## src/rtl/st_bus_tx_if.sv

```systemverilog
// Byte write channel from the STM side into the frame back buffer.
// Latency: n/a (signal bundle only).
// Backpressure: a byte moves only on a cycle where wr_valid and wr_ready are both high.
interface st_bus_tx_if;
    logic [7:0] wr_data;
    logic       wr_valid;
    logic       wr_ready;

    modport master (output wr_data, output wr_valid, input wr_ready);
    modport slave  (input wr_data, input wr_valid, output wr_ready);
endinterface

```

## src/rtl/st_bus_tx.sv

```systemverilog
// ST-bus frame transmitter: double-buffered byte frame serialised MSB-first on f0/c4 timing.
// Latency: data_to_dt updates one clk50 cycle after each synchronised c4 rising tick.
// Backpressure: wr_ready drops once the back buffer is full; it returns on the cycle after a swap.
// Optional feature macro ST_BUS_TX_UNDERRUN_CNT_EN adds a saturating 16-bit underrun_cnt output.
module st_bus_tx #(
    parameter int FRAME_BITS = 384
) (
    input  logic        clk50,
    input  logic        reset_out_rg,
    input  logic        f0,
    input  logic        c4,
    st_bus_tx_if.slave  wr_bus,
    output logic        data_to_dt,
    output logic        cpu_int,
    output logic        underrun
`ifdef ST_BUS_TX_UNDERRUN_CNT_EN
    ,
    output logic [15:0] underrun_cnt
`endif
);

    localparam int NBYTES = FRAME_BITS / 8;
    localparam int IDX_W  = (NBYTES > 1) ? $clog2(NBYTES) : 1;
    localparam int CNT_W  = $clog2(FRAME_BITS + 1);

    logic                  f0_s1, f0_s2;
    logic                  c4_s1, c4_s2, c4_s3;
    logic                  c4_tick, frame_start;

    logic [7:0]            buf_q [NBYTES];
    logic [IDX_W-1:0]      wr_idx_q;
    logic                  full_q;
    logic                  rdy_q;
    logic                  wr_accept, last_wr, full_now, swap;

    logic [FRAME_BITS-1:0] load_vec;
    logic [FRAME_BITS-1:0] sh_q;
    logic [CNT_W-1:0]      bit_cnt_q;

    assign c4_tick     = c4_s2 & ~c4_s3;
    assign frame_start = c4_tick & ~f0_s2;

    // A write landing in the frame-start cycle counts toward fullness, so it is folded in here.
    assign wr_accept = wr_bus.wr_valid & rdy_q;
    assign last_wr   = wr_accept && (wr_idx_q == IDX_W'(NBYTES - 1));
    assign full_now  = full_q | last_wr;
    assign swap      = frame_start & full_now;

    assign wr_bus.wr_ready = rdy_q;

    // Two-flop synchronisers for the asynchronous frame pulse and bit clock, plus c4 edge history.
    always_ff @(posedge clk50) begin
        if (reset_out_rg) begin
            f0_s1 <= 1'b1;
            f0_s2 <= 1'b1;
            c4_s1 <= 1'b0;
            c4_s2 <= 1'b0;
            c4_s3 <= 1'b0;
        end else begin
            f0_s1 <= f0;
            f0_s2 <= f0_s1;
            c4_s1 <= c4;
            c4_s2 <= c4_s1;
            c4_s3 <= c4_s2;
        end
    end

    // Back buffer storage; contents are meaningless until full_q/wr_idx_q say otherwise.
    always_ff @(posedge clk50) begin
        if (wr_accept) begin
            buf_q[wr_idx_q] <= wr_bus.wr_data;
        end
    end

    // Write index, full flag and ready; a swap frees the buffer and reopens ready next cycle.
    always_ff @(posedge clk50) begin
        if (reset_out_rg) begin
            wr_idx_q <= '0;
            full_q   <= 1'b0;
            rdy_q    <= 1'b0;
        end else if (swap) begin
            wr_idx_q <= '0;
            full_q   <= 1'b0;
            rdy_q    <= 1'b1;
        end else if (last_wr) begin
            wr_idx_q <= '0;
            full_q   <= 1'b1;
            rdy_q    <= 1'b0;
        end else begin
            if (wr_accept) begin
                wr_idx_q <= wr_idx_q + IDX_W'(1);
            end
            rdy_q <= ~full_q;
        end
    end

    // Frame image for the shift register: buffered bytes (byte 0 at the top) or all-ones on underrun.
    always_comb begin
        load_vec = '1;
        if (swap) begin
            for (int k = 0; k < NBYTES; k++) begin
                if (last_wr && (k == NBYTES - 1)) begin
                    load_vec[FRAME_BITS-1-8*k -: 8] = wr_bus.wr_data;
                end else begin
                    load_vec[FRAME_BITS-1-8*k -: 8] = buf_q[k];
                end
            end
        end
    end

    // Serialiser: frame start presents bit 0 and restarts the count; later ticks shift until saturated.
    always_ff @(posedge clk50) begin
        if (reset_out_rg) begin
            sh_q       <= '1;
            bit_cnt_q  <= CNT_W'(FRAME_BITS);
            data_to_dt <= 1'b1;
            cpu_int    <= 1'b0;
            underrun   <= 1'b0;
        end else begin
            cpu_int  <= swap;
            underrun <= frame_start & ~full_now;
            if (frame_start) begin
                data_to_dt <= load_vec[FRAME_BITS-1];
                sh_q       <= {load_vec[FRAME_BITS-2:0], 1'b1};
                bit_cnt_q  <= CNT_W'(1);
            end else if (c4_tick) begin
                if (bit_cnt_q != CNT_W'(FRAME_BITS)) begin
                    data_to_dt <= sh_q[FRAME_BITS-1];
                    sh_q       <= {sh_q[FRAME_BITS-2:0], 1'b1};
                    bit_cnt_q  <= bit_cnt_q + CNT_W'(1);
                end else begin
                    data_to_dt <= 1'b1;
                end
            end
        end
    end

`ifdef ST_BUS_TX_UNDERRUN_CNT_EN
    // Saturating count of underrun pulses since reset.
    always_ff @(posedge clk50) begin
        if (reset_out_rg) begin
            underrun_cnt <= '0;
        end else if (underrun && (underrun_cnt != 16'hFFFF)) begin
            underrun_cnt <= underrun_cnt + 16'd1;
        end
    end
`endif

endmodule

```

## src/flat_wrapper.sv

```systemverilog
// flat-port wrapper written by rule: the top's interface ports become plain ports
module st_bus_tx_flat 
#(
    parameter int FRAME_BITS = 384
)
  (clk50, reset_out_rg, f0, c4, data_to_dt, cpu_int, underrun, wr_bus_wr_data, wr_bus_wr_valid, wr_bus_wr_ready);
  st_bus_tx_if wr_bus_i ();
  input  logic clk50;
  input  logic reset_out_rg;
  input  logic f0;
  input  logic c4;
  output logic data_to_dt;
  output logic cpu_int;
  output logic underrun;
  input wire logic [$bits(wr_bus_i.wr_data)-1:0] wr_bus_wr_data;
  input wire logic [$bits(wr_bus_i.wr_valid)-1:0] wr_bus_wr_valid;
  output wire logic [$bits(wr_bus_i.wr_ready)-1:0] wr_bus_wr_ready;
  assign wr_bus_i.wr_data = wr_bus_wr_data;
  assign wr_bus_i.wr_valid = wr_bus_wr_valid;
  assign wr_bus_wr_ready = wr_bus_i.wr_ready;
  st_bus_tx #(.FRAME_BITS(FRAME_BITS)) u_core (.clk50(clk50), .reset_out_rg(reset_out_rg), .f0(f0), .c4(c4), .wr_bus(wr_bus_i), .data_to_dt(data_to_dt), .cpu_int(cpu_int), .underrun(underrun));
endmodule
```

## config.mk

```make
export PLATFORM = ihp-sg13g2
export DESIGN_NAME = st_bus_tx_flat
export DESIGN_NICKNAME = d
export VERILOG_FILES = /design/src/rtl/st_bus_tx_if.sv /design/src/rtl/st_bus_tx.sv /design/src/flat_wrapper.sv
export SDC_FILE = /design/constraint.sdc
export NUM_CORES = 1
export LEC_CHECK = 0
export BUFFER_PORTS_ARGS = -buffer_cell sg13g2_buf_2
export CORE_MARGIN = 30
export CORE_UTILIZATION = 55
export DETAILED_ROUTE_END_ITERATION = 6
export PLACE_DENSITY_LB_ADDON = 0.3
export SYNTH_ARGS = -nofsm -noshare
export SYNTH_HDL_FRONTEND = slang
export SYNTH_SLANG_ARGS = --single-unit
```

## constraint.sdc

```tcl
create_clock -name clk50 -period 1.3 [get_ports clk50]
set_clock_uncertainty 0.1 [all_clocks]
set_input_delay 0.13 -clock clk50 [delete_from_list [all_inputs] [get_ports clk50]]
set_output_delay 0.13 -clock clk50 [all_outputs]
set_load 0.03 [all_outputs]
```

Word level (Yosys, flattened, before mapping)
Memory sizes are Yosys's and may differ from the RTL's.
Index checks and enable logic that the tools add are counted.
{ "word_totals": {"mem_bits_rw": 384, "word_cells": 52, "n_memories": 1, "out_inout_bits": 4, "ff_bits": 408, "inputBits": 13} }
{ "classes": {"add_sub_neg": 2, "mux": 15, "n_reduce_logical": 8, "bitwise_logic": 10, "n_eq_ne": 2} }
{ "mem_list": {"columns": ["memory", "words", "word_bits", "rd", "rd_ports_with_merged_regs", "write_ports", "line", "source"], "rows": [
  ["u_core.buf_q", 48, 8, 48, 0, 1, "st_bus_tx.sv:30", "logic [7:0] buf_q [NBYTES];"]
]} }
{ "ops": {"columns": ["op", "n"], "rows": [
  ["384-bit 2-to-1 mux", 4],
  ["9-bit 2-to-1 mux", 3],
  ["9-bit by 1-bit adder with 9-bit output (second input constant)", 1],
  ["9-bit inequality test (second input constant)", 1],
  ["8-bit 2-to-1 mux", 1],
  ["1-bit 2-to-1 mux", 7],
  ["6-bit by 1-bit adder with 6-bit output (second input constant)", 1],
  ["6-bit equality test (second input constant)", 1],
  ["1-bit AND", 5],
  ["1-bit NOT", 4],
  ["2-bit AND reduction", 2],
  ["2-bit nonzero test", 2],
  ["2-bit OR reduction", 2],
  ["3-bit OR reduction", 1],
  ["1-bit logical AND", 1],
  ["1-bit OR", 1]
]} }

Longest topological paths before layout
Gate-level depths: netlist of the first run.
{ "logic_depth": {"word_depth": 6, "depth_mapped": 11, "mapped_depth_nobuf": 5} }

Worst setup path before layout of the first run
OpenSTA, ideal clock, no wires.
{ "synth_timing": {"path_type": "register -> register", "from": "reg u_core.rdy_q, in the netlist u_core.wr_bus.wr_ready", "to": "reg u_core.sh_q[182]", "required_time_ps": 1079, "stages_incl_launch_ff": 11, "t_arrival_ps": 1200, "setup_time_ps": 121, "setup_slack_ps": -121, "period_less_slack_ps": 1421, "n_path_buf": 5, "path_cell_list": "dfrbpq_1 -> buf_2 -> nand3_1 -> or3_1 -> buf_2 -> a21oi_2 -> buf_8 -> buf_8 -> buf_4 -> a221oi_1 -> nand2b_1"} }
{ "synth_via": {"elab_chain_cells": 6} }
{ "synth_lines": {"columns": ["item", "line", "source"], "rows": [
  ["start, declared", "st_bus_tx.sv:33", "logic rdy_q;"],
  ["start signal, assigned", "st_bus_tx.sv:93", "rdy_q <= ~full_q;"],
  ["1-bit AND", "st_bus_tx.sv:44", "assign wr_accept = wr_bus.wr_valid & rdy_q;"],
  ["1-bit logical AND", "st_bus_tx.sv:45", "assign last_wr = wr_accept && (wr_idx_q == IDX_W'(NBYTES - 1));"],
  ["1-bit OR", "st_bus_tx.sv:46", "assign full_now = full_q | last_wr;"],
  ["1-bit AND", "st_bus_tx.sv:47", "assign swap = frame_start & full_now;"],
  ["384-bit 2-to-1 mux", "st_bus_tx.sv:100", "if (swap) begin"],
  ["384-bit 2-to-1 mux", "st_bus_tx.sv:122", "if (frame_start) begin"],
  ["end signal, assigned", "st_bus_tx.sv:124", "sh_q <= {load_vec[FRAME_BITS-2:0], 1'b1};"],
  ["end signal, assigned", "st_bus_tx.sv:129", "sh_q <= {sh_q[FRAME_BITS-2:0], 1'b1};"],
  ["end, declared", "st_bus_tx.sv:37", "logic [FRAME_BITS-1:0] sh_q;"]
]} }
No other way between the ends.
A chain may end at the register's enable or synchronous reset.

Worst setup path in the final report of the first run
{ "layout_timing": {"from": "reg u_core.bit_cnt_q[5]", "to": "reg u_core.sh_q[212]"} }
{ "layout_via": {"elab_chain_cells": 3} }
{ "layout_lines": {"columns": ["item", "line", "source"], "rows": [
  ["start, declared", "st_bus_tx.sv:38", "logic [CNT_W-1:0] bit_cnt_q;"],
  ["start signal, assigned", "st_bus_tx.sv:115", "bit_cnt_q <= CNT_W'(FRAME_BITS);"],
  ["start signal, assigned", "st_bus_tx.sv:130", "bit_cnt_q <= bit_cnt_q + CNT_W'(1);"],
  ["9-bit inequality test", "st_bus_tx.sv:127", "if (bit_cnt_q != CNT_W'(FRAME_BITS)) begin"],
  ["2-bit nonzero test (no line)", null, null],
  ["2-bit AND reduction (no line)", null, null]
]} }
No other way between the ends.

==> results.txt, run 1 <==
Initial drt markers - 1,746
CTS root buf - buf_16
Hold path startpoint - wr_bus_wr_valid
Startpoint type of the worst setup path - flip-flop
Top Ports - 17
Failing checks - max-fanout violations, negative setup slack
Die width - 414 µm
First-pass GRT wire length - 202 mm
Setup violators final - 426
Leakage power - 3.04 µW
Routed Antenna Nets - 0
Clk sinks - 792
Max Buffers Root-to-Sink - 3
Internal Power - 46,600 µW
Most instantiated cells after synthesis - dfrbpq_1 (792), inv_1 (755), a21oi_1 (389)
Setup TNS Final - -62,630 ps
Synthesis-to-finish area growth - 28.1%
CTS tree - built
Initial antenna violation count - 0
Via count - 28,600
Slew Viols, Final - 0
Final wirelength - 129 mm
Period minus WS final - 1540 ps
Register area - 38,800 µm²
Gr usage total - 0.0968
Max incr delay on CP - 180 ps
Synth Warn # - 1
Yosys cell types - 32
WP data arrival - 1670 ps
Most numerous cell in the Yosys netlist - dfrbpq_1
Die footprint - 172,000 µm²
Max Cap Viol - 0
Metal4 routed WL - 5.28 mm
R2r startpoint - u_core.bit_cnt_q[5]
RSZ-0062 raised after global routing - yes
HPWL after DPL - 88.0 mm
Clock Latency Late Sink - 360 ps
Relative slew slack - 0.869
Top layer in use - Metal5
Clock power frac - 0.392
Final instance area - 88,400 µm²
Pwr dens - 626 nW/µm²
Worst Max-Slew Pin Slew - 328 ps
Core Box Area - 124,000 µm²
Hold crit path type - input port to flip-flop
Peak VDD IR - 0.0150 V
Final worst slack - -243 ps
Crit-path slowest cell - dfrbpq_1
Flop2flop setup slack - -240 ps
FF+latch count, synth - 792
H-tree level count - 4
TritonCTS buffer count - 116
Area occupied by multi-input gates - 21,100 µm²
Share of cells above drive strength 1 - 0.131
Crit share post-route - 1.19
Sequential power share - 0.571
Cell Rows - 93
WHS Path Cells - 5
Area contributors post-synth - dfrbpq_1 (56%), a221oi_1 (7.9%), mux2_1 (6.3%)
PortBufs - 16
Total Power - 55,300 µW
Worst r2r dst - u_core.sh_q[212]
Grt ovf - 0
Metal2 wire length - 70.4 mm
CP Cell Sequence - nor4_2, nand4_1, o21ai_1, buf_2, buf_8, buf_16, buf_16, buf_16, buf_16, a221oi_1, nand2b_1
Hold WS - 94.5 ps
Crit path top cell by count - buf_16
TAP cells - 0
WS Path Type - flip-flop to flip-flop
N_diodes - 0
Cell accounting for the most synthesized area - dfrbpq_1
CP required - 1430 ps
Seq/Total Area, Yosys - 0.562
Initial Util - 0.555
Vias in the first global route - 29,200
Fillers - 5,102
Combinational power share - 0.037
Max-fanout violation count - 1
Die height - 414 µm
Final Hold Viols - 0
Mapped cell area - 69,000 µm²
Crit path max fanout - 7
Final #Nets - 5,062
NetSw - 8650 µW
Switching share of total power - 0.156
Largest net degree at the start of global routing - 17
DP Area - 77,800 µm²
Post-DR vias/cell - 5.65
Outcome - complete, but fails checks
Worst reg2reg path depth - 11
Share of the synthesized area in the top cell type - 0.562
CP Capture Type - flip-flop
Metal3 Routed Length - 52.8 mm
DR DRC count - 0
CTS clk-pin slew, worst paths - 30 ps
Wirelength per Cell - 25.4 µm
Fmax - 648 MHz
Hold endpoint - u_core.wr_idx_q[1]
Synthesized instance count - 3,772
Mapped Avg Cell Area - 18.3 µm²
Drt pass-1 iters - 5
Top_reg_cell synth - dfrbpq_1
Placer Congestion - 0.475
registers in the layout (all words and copies together), names as in the netlist, 6 cells and up:
name	cells
u_core.wr_idx_q	6
u_core.sh_q	383
u_core.bit_cnt_q	9
u_core.buf_q	384
stage by stage:
step	utilization	setup slack (ps)	cells
floorplan	-	-64.8	4563
global placement	0.625	-258	4851
detailed placement	0.625	-953	4863
CTS	0.708	-244	5052
global route	0.711	-390	5060
finish	0.711	-243	5060
placed cells by master, fill, tap and decap left out, types with 146 or more instances in the layout:
cell type,count
nand2b_1,388
buf_2,146
buf_16,226
dfrbpq_1,790
buf_1,250
o21ai_1,155
inv_1,755
buf_8,195
mux2_1,240
nand2_1,158
a21oi_1,362
tiehi,792
a221oi_1,376
power groups by stage:
stage | combinational, µW | sequential, µW | clock, µW
finish | 2050 | 31600 | 21700
floorplan | 1210 | 31700 | 0
global route | 2270 | 31600 | 22600
CTS | 1960 | 31600 | 21800
global placement | 1690 | 31800 | 0
detailed placement | 1730 | 31800 | 0
layer usage:
| layer | track usage | up-vias |
|---|---|---|
| Metal1 | - | 14900 |
| Metal2 | 0.249 | 12800 |
| Metal3 | 0.146 | 804 |
| Metal4 | 0.00178 | 7 |
| Metal5 | 0 | - |
worst max-delay path by stage:
stage	end	startpoint
CTS	u_core.sh_q[320]	u_core.bit_cnt_q[4]
finish	u_core.sh_q[212]	u_core.bit_cnt_q[5]
detailed placement	u_core.sh_q[30]	wr_bus_wr_valid
global placement	u_core.sh_q[45]	u_core.bit_cnt_q[2]
floorplan	u_core.sh_q[287]	u_core.wr_idx_q[4]
global route	u_core.sh_q[97]	u_core.bit_cnt_q[2]
cell type report:
class	count	share of cell area
Inverter	755	0.0465
Multi-Input combinational cell	1862	0.239
Clock buffer	129	0.0662
Sequential cell	792	0.439
Timing Repair Buffer	730	0.144
Tie cell	792	0.0650
worst max-delay path, delay by kind of cell, from the launching register on:
kind | cells | cell delay, ps
buf+inv | 6 | 570
simple gates | 3 | 410
flops | 1 | 180
compound gates | 2 | 170
repair_timing:
action	4_1_cts	5_1_grt
hold endpoints to repair	25	0
gates resized for setup	374	43
endpoints found under the setup margin	559	722
hold buffers	10	0
setup buffers	53	14
pin swaps	46	3
cells by family after synthesis:
| group | share of synthesized area |
|---|---|
| muxes | 0.0631 |
| DFF | 0.562 |
| buffers and inverters | 0.136 |
| AOI/OAI and AO/OA | 0.152 |
| xor gates and xnor gates | 0.00126 |
| and+or+nand+nor | 0.0854 |
| other | 0.000105 |
Power figures use the tool's default switching activity.
==> run 2, diff against run 1 <==
--- a/config.mk
+++ b/config.mk
@@ -9,6 +9,7 @@
 export CORE_MARGIN = 30
 export CORE_UTILIZATION = 55
 export DETAILED_ROUTE_END_ITERATION = 6
+export GPL_TIMING_DRIVEN = 0
 export PLACE_DENSITY_LB_ADDON = 0.3
 export SYNTH_ARGS = -nofsm -noshare
 export SYNTH_HDL_FRONTEND = slang
==> results.txt, run 2 (synthesis results as in run 1) <==
CP Capture Type - flip-flop
Hold crit path type - input port to flip-flop
Core Util, Final - 0.758
Relative slew slack - 0.760
CTS clk-pin slew, worst paths - 30 ps
Worst Setup SP - u_core.wr_idx_q[5]
Final Hold Viols - 0
Leakage power - 2.91 µW
PortBufs - 7
TAP cells - 0
Top Ports - 17
Vias in the first global route - 30,000
Initial drt markers - 2,687
Crit path top cell by count - buf_16
First-pass GRT wire length - 223 mm
Max incr delay on CP - 200 ps
Max Cap Viol - 0
Crit share post-route - 1.32
Peak VDD IR - 0.0158 V
Final #Nets - 5,183
Setup violators final - 777
Die footprint - 172,000 µm²
Wirelength per Cell - 32.1 µm
Via count - 32,200
Biggest regs - u_core.buf_q x384, u_core.sh_q x383, u_core.bit_cnt_q x9
Fillers - 4,296
Clock Latency Late Sink - 350 ps
Post-DR vias/cell - 6.21
Clk sinks - 792
Initial Util - 0.555
Period minus WS final - 1720 ps
Cell Count, Final, Fillers Out - 5,181
Leading cell type in the layout, fill and taps excluded - tiehi
Largest net degree at the start of global routing - 17
Grt ovf - 0
TritonCTS buffer count - 116
Final worst slack - -422 ps
Worst Max-Slew Pin Slew - 602 ps
Commonest non-fill, non-tap cells in the layout - tiehi (792), dfrbpq_1 (780), inv_1 (755)
Drt pass-1 iters - 5
Placed cell count - 4,845
HPWL after DPL - 99.6 mm
Synthesis-to-finish area growth - 36.7%
Slew Viols, Final - 0
Cell Rows - 93
Outcome - complete, but fails checks
Largest Register - u_core.buf_q
Die height - 414 µm
WP data arrival - 1850 ps
Initial antenna violation count - 1
R2r startpoint - u_core.wr_idx_q[5]
WS Path Type - flip-flop to flip-flop
CP Cell Sequence - nand3b_1, buf_4, buf_16, or3_1, a21oi_2, buf_8, buf_16, buf_16, buf_8, buf_2, a221oi_1, nand2b_1
Startpoint type of the worst setup path - flip-flop
CTS root buf - buf_16
Fmax - 581 MHz
Crit-path slowest cell - dfrbpq_2
Max-fanout violation count - 1
Pwr dens - 593 nW/µm²
DR DRC count - 0
Core Box Area - 124,000 µm²
N_diodes - 0
Share of cells above drive strength 1 - 0.175
Max Buffers Root-to-Sink - 3
Crit path max fanout - 8
CTS tree - built
Hold WS - 74.9 ps
Die width - 414 µm
Routed Antenna Nets - 0
Gr usage total - 0.110
CP required - 1430 ps
Max reg flops - 384
Failing checks - max-fanout violations, negative setup slack
Hold path startpoint - wr_bus_wr_data[0]
Placer Congestion - 0.475
H-tree level count - 4
Final wirelength - 166 mm
RSZ-0062 raised after global routing - yes
==> run 2: worst paths after layout <==
path | to | slack (ps) | cells past startpoint
max | u_core.sh_q[362] | -420 | 12
min | u_core.buf_q[29][0] | 70 | 4
max reg2reg | u_core.sh_q[362] | -420 | 12
min reg2reg | u_core.c4_s2 | 160 | 1
==> run 2: cell type report <==
type	instances	area, µm²	share of cell area
Timing Repair Buffer	508	10200	0.108
Tie cell	792	5750	0.0610
Clock buffer	129	5850	0.0621
Inverter	755	4110	0.0436
Sequential cell	792	38800	0.412
Buffer	343	7480	0.0793
Multi-Input combinational cell	1862	22100	0.234
==> run 2: metal layers <==
metal / routed length [µm] / global-route usage / up-vias / share of wire
Metal5: 75 / 0 / - / 0.00045
Metal2: 86100 / 0.275 / 15200 / 0.52
Metal1: - / - / 15200 / -
Metal3: 65900 / 0.168 / 1774 / 0.40
Metal4: 14300 / 0.00781 / 17 / 0.086
==> run 2: repair_timing <==
action / in CTS / in global routing
gates resized for setup: 671 / 466
endpoints found under the setup margin: 784 / 775
cloned: 0 / 0
hold buffers: 14 / 2
endpoints found under the hold margin: 18 / 1
pin swaps: 124 / 124
setup buffers: 71 / 142
==> run 2: power breakdown <==
group	internal [µW]	switching, µW
Clock	14400	7490
Combinational	994	1480
Sequential	31400	207
==> run 2: stage by stage <==
stage	area (µm²)	setup TNS (ps)	setup WS (ps)	total power, µW
final	94300	-177850	-422	56000
after global routing	94300	-224660	-486	57000
after CTS	89500	-168340	-378	55400
after detailed placement	77300	-592690	-1240	33600
after global placement	75300	-248950	-572	33400
after floorplan	75200	-23010	-64.8	32900
==> run 2: critical path, delay by kind of cell, from the launching register on <==
kind | cells | cell delay [ps]
flops | 1 | 200
simple gates | 3 | 390
buf+inv | 7 | 680
compound gates | 2 | 210
==> run 3, diff against run 2 <==
--- a/config.mk
+++ b/config.mk
@@ -7,7 +7,7 @@
 export LEC_CHECK = 0
 export BUFFER_PORTS_ARGS = -buffer_cell sg13g2_buf_2
 export CORE_MARGIN = 30
-export CORE_UTILIZATION = 55
+export CORE_UTILIZATION = 56
 export DETAILED_ROUTE_END_ITERATION = 6
 export GPL_TIMING_DRIVEN = 0
 export PLACE_DENSITY_LB_ADDON = 0.3
==> results.txt, run 3 (synthesis results as in run 1) <==
Outcome - complete, but fails checks
Failing checks - max-fanout violations, negative setup slack
Die width - 411 µm
Post-DR vias/cell - 6.28
Metal3 Track Usage GR - 0.174
Max Buffers Root-to-Sink - 3
Max reg flops - 384
Cell Rows - 92
RSZ-0062 raised after global routing - yes
Placed cell count - 4,845
Core Box Area - 122,000 µm²
Hold crit path type - input port to flip-flop
Relative slew slack - 0.827
CTS clk-pin slew, worst paths - 30 ps
H-tree level count - 4
Die footprint - 169,000 µm²
Worst Max-Slew Pin Slew - 435 ps
Die height - 411 µm
Worst reg2reg path depth - 12
Max-fanout violation count - 1
Startpoint type of the worst setup path - flip-flop
HPWL after DPL - 98.6 mm
Worst r2r dst - u_core.sh_q[351]
Final #Nets - 5,151
Gr usage total - 0.117
Crit-path slowest cell - dfrbpq_2
Largest Register - u_core.buf_q
Slew Viols, Final - 0
TAP cells - 0
Placer Congestion - 0.463
Grt ovf - 0
Initial Util - 0.566
Routed Antenna Nets - 0
DR DRC count - 0
CP required - 1430 ps
Total Power - 55,900 µW
Setup violators final - 771
Fmax - 580 MHz
Final wirelength - 172 mm
CTS root buf - buf_16
WP data arrival - 1850 ps
Largest net degree at the start of global routing - 17
WHS Path Cells - 4
R2r startpoint - u_core.wr_idx_q[4]
PortBufs - 7
Crit path top cell by count - buf_16
Top Ports - 17
Peak VDD IR - 0.0176 V
Layer carrying the most global-route usage - Metal2
Period minus WS final - 1720 ps
DP Worst Slack - -1240 ps
Flop2flop setup slack - -420 ps
Max incr delay on CP - 180 ps
Vias in the first global route - 30,800
Initial antenna violation count - 0
Final Hold Viols - 0
Drt pass-1 iters - 5
Cell Count, Final, Fillers Out - 5,149
Clock Latency Late Sink - 360 ps
Final worst slack - -423 ps
Clk sinks - 792
Wirelength per Cell - 33.4 µm
First-pass GRT wire length - 234 mm
CP Cell Sequence - nand3b_1, buf_4, buf_16, or3_1, a21oi_2, buf_8, buf_16, buf_16, buf_16, buf_16, a221oi_1, nand2b_1
Via count - 32,400
Initial drt markers - 2,842
Hold endpoint - u_core.buf_q[30][5]
Metal2 Use GR - 0.295
TritonCTS buffer count - 116
CTS tree - built
Share of cells above drive strength 1 - 0.168
Max Cap Viol - 0
Crit path max fanout - 8
Biggest regs - u_core.buf_q x384, u_core.sh_q x383, u_core.bit_cnt_q x9
Crit share post-route - 1.33
Leading cell type in the layout, fill and taps excluded - tiehi
Commonest non-fill, non-tap cells in the layout - tiehi (792), dfrbpq_1 (780), inv_1 (754)
Pwr dens - 596 nW/µm²
Leakage power - 2.80 µW
N_diodes - 0
Hold path startpoint - wr_bus_wr_data[5]
Synthesis-to-finish area growth - 36.0%
CP Capture Type - flip-flop
Metal4 Use GR - 0.0142
WS Path Type - flip-flop to flip-flop
## run 3: changes by cell type in the layout (fill, tap and decap cells not counted), moves of 7 or more
cell and delta:
nor2_1 -7, buf_1 -58, nor4_1 -8, a21oi_1 +108
nor4_2 +8, buf_2 +9, dlygate4sd3_1 -9, nor3_1 -7
a21oi_2 -108, nor3_2 +7, buf_4 +13, buf_8 +16
nor2_2 +7
## run 3: critical path, delay by kind of cell (launching register included)
kind | cells | cell delay, ps
flip-flops | 1 | 180
AND/OR/NAND/NOR | 3 | 430
AO/OA/AOI/OAI | 2 | 200
buffers and inverters | 7 | 670
## run 3: what timing repair did
item / 4_1_cts / 5_1_grt
gates cloned: 0 / 0
pin swaps: 210 / 172
setup endpoints to repair: 784 / 785
hold buffers: 7 / 0
setup buffers: 157 / 75
endpoints found under the hold margin: 10 / 0
gates resized for setup: 916 / 221
## run 3: layer usage
layer | routed length [µm] | vias to the layer above
Metal1 | - | 15100
Metal2 | 87400 | 15200
Metal3 | 67100 | 1996
Metal4 | 17400 | 41
Metal5 | 277 | -
## run 3: worst max path at each step
stage | end | depth (start not counted) | from | slack [ps]
detailed placement | u_core.sh_q[174] | 12 | u_core.bit_cnt_q[4] | -1240
finish | u_core.sh_q[351] | 12 | u_core.wr_idx_q[4] | -420
global route | u_core.sh_q[177] | 11 | u_core.bit_cnt_q[3] | -480
floorplan | u_core.sh_q[287] | 11 | u_core.wr_idx_q[4] | -60
CTS | u_core.sh_q[177] | 11 | u_core.bit_cnt_q[3] | -350
global placement | u_core.buf_q[44][6] | 9 | u_core.wr_bus.wr_ready | -570
## run 3: power breakdown
part | switching (µW) | internal, µW
Clock | 7540 | 14400
Sequential | 202 | 31400
Combinational | 1470 | 936
## run 3: cell type report
cell class                      instances  area (µm²)
Multi-Input combinational cell       1862       21600
Buffer                                315        6620
Timing Repair Buffer                  504       11000
Sequential cell                       792       38800
Tie cell                              792        5750
Fill cell                            4016       28000
Clock buffer                          129        5850
Inverter                              755        4110
## run 3: per-stage QoR
stage	instance area [µm²]	util	setup TNS, ps	hold WS [ps]
floorplan	75200	-	-23010	120
global placement	75300	0.618	-251480	149
CTS	91400	0.750	-103360	4.84
finish	93800	0.770	-162660	83.7
global route	93800	0.770	-202850	33.3
detailed placement	77300	0.634	-600620	152
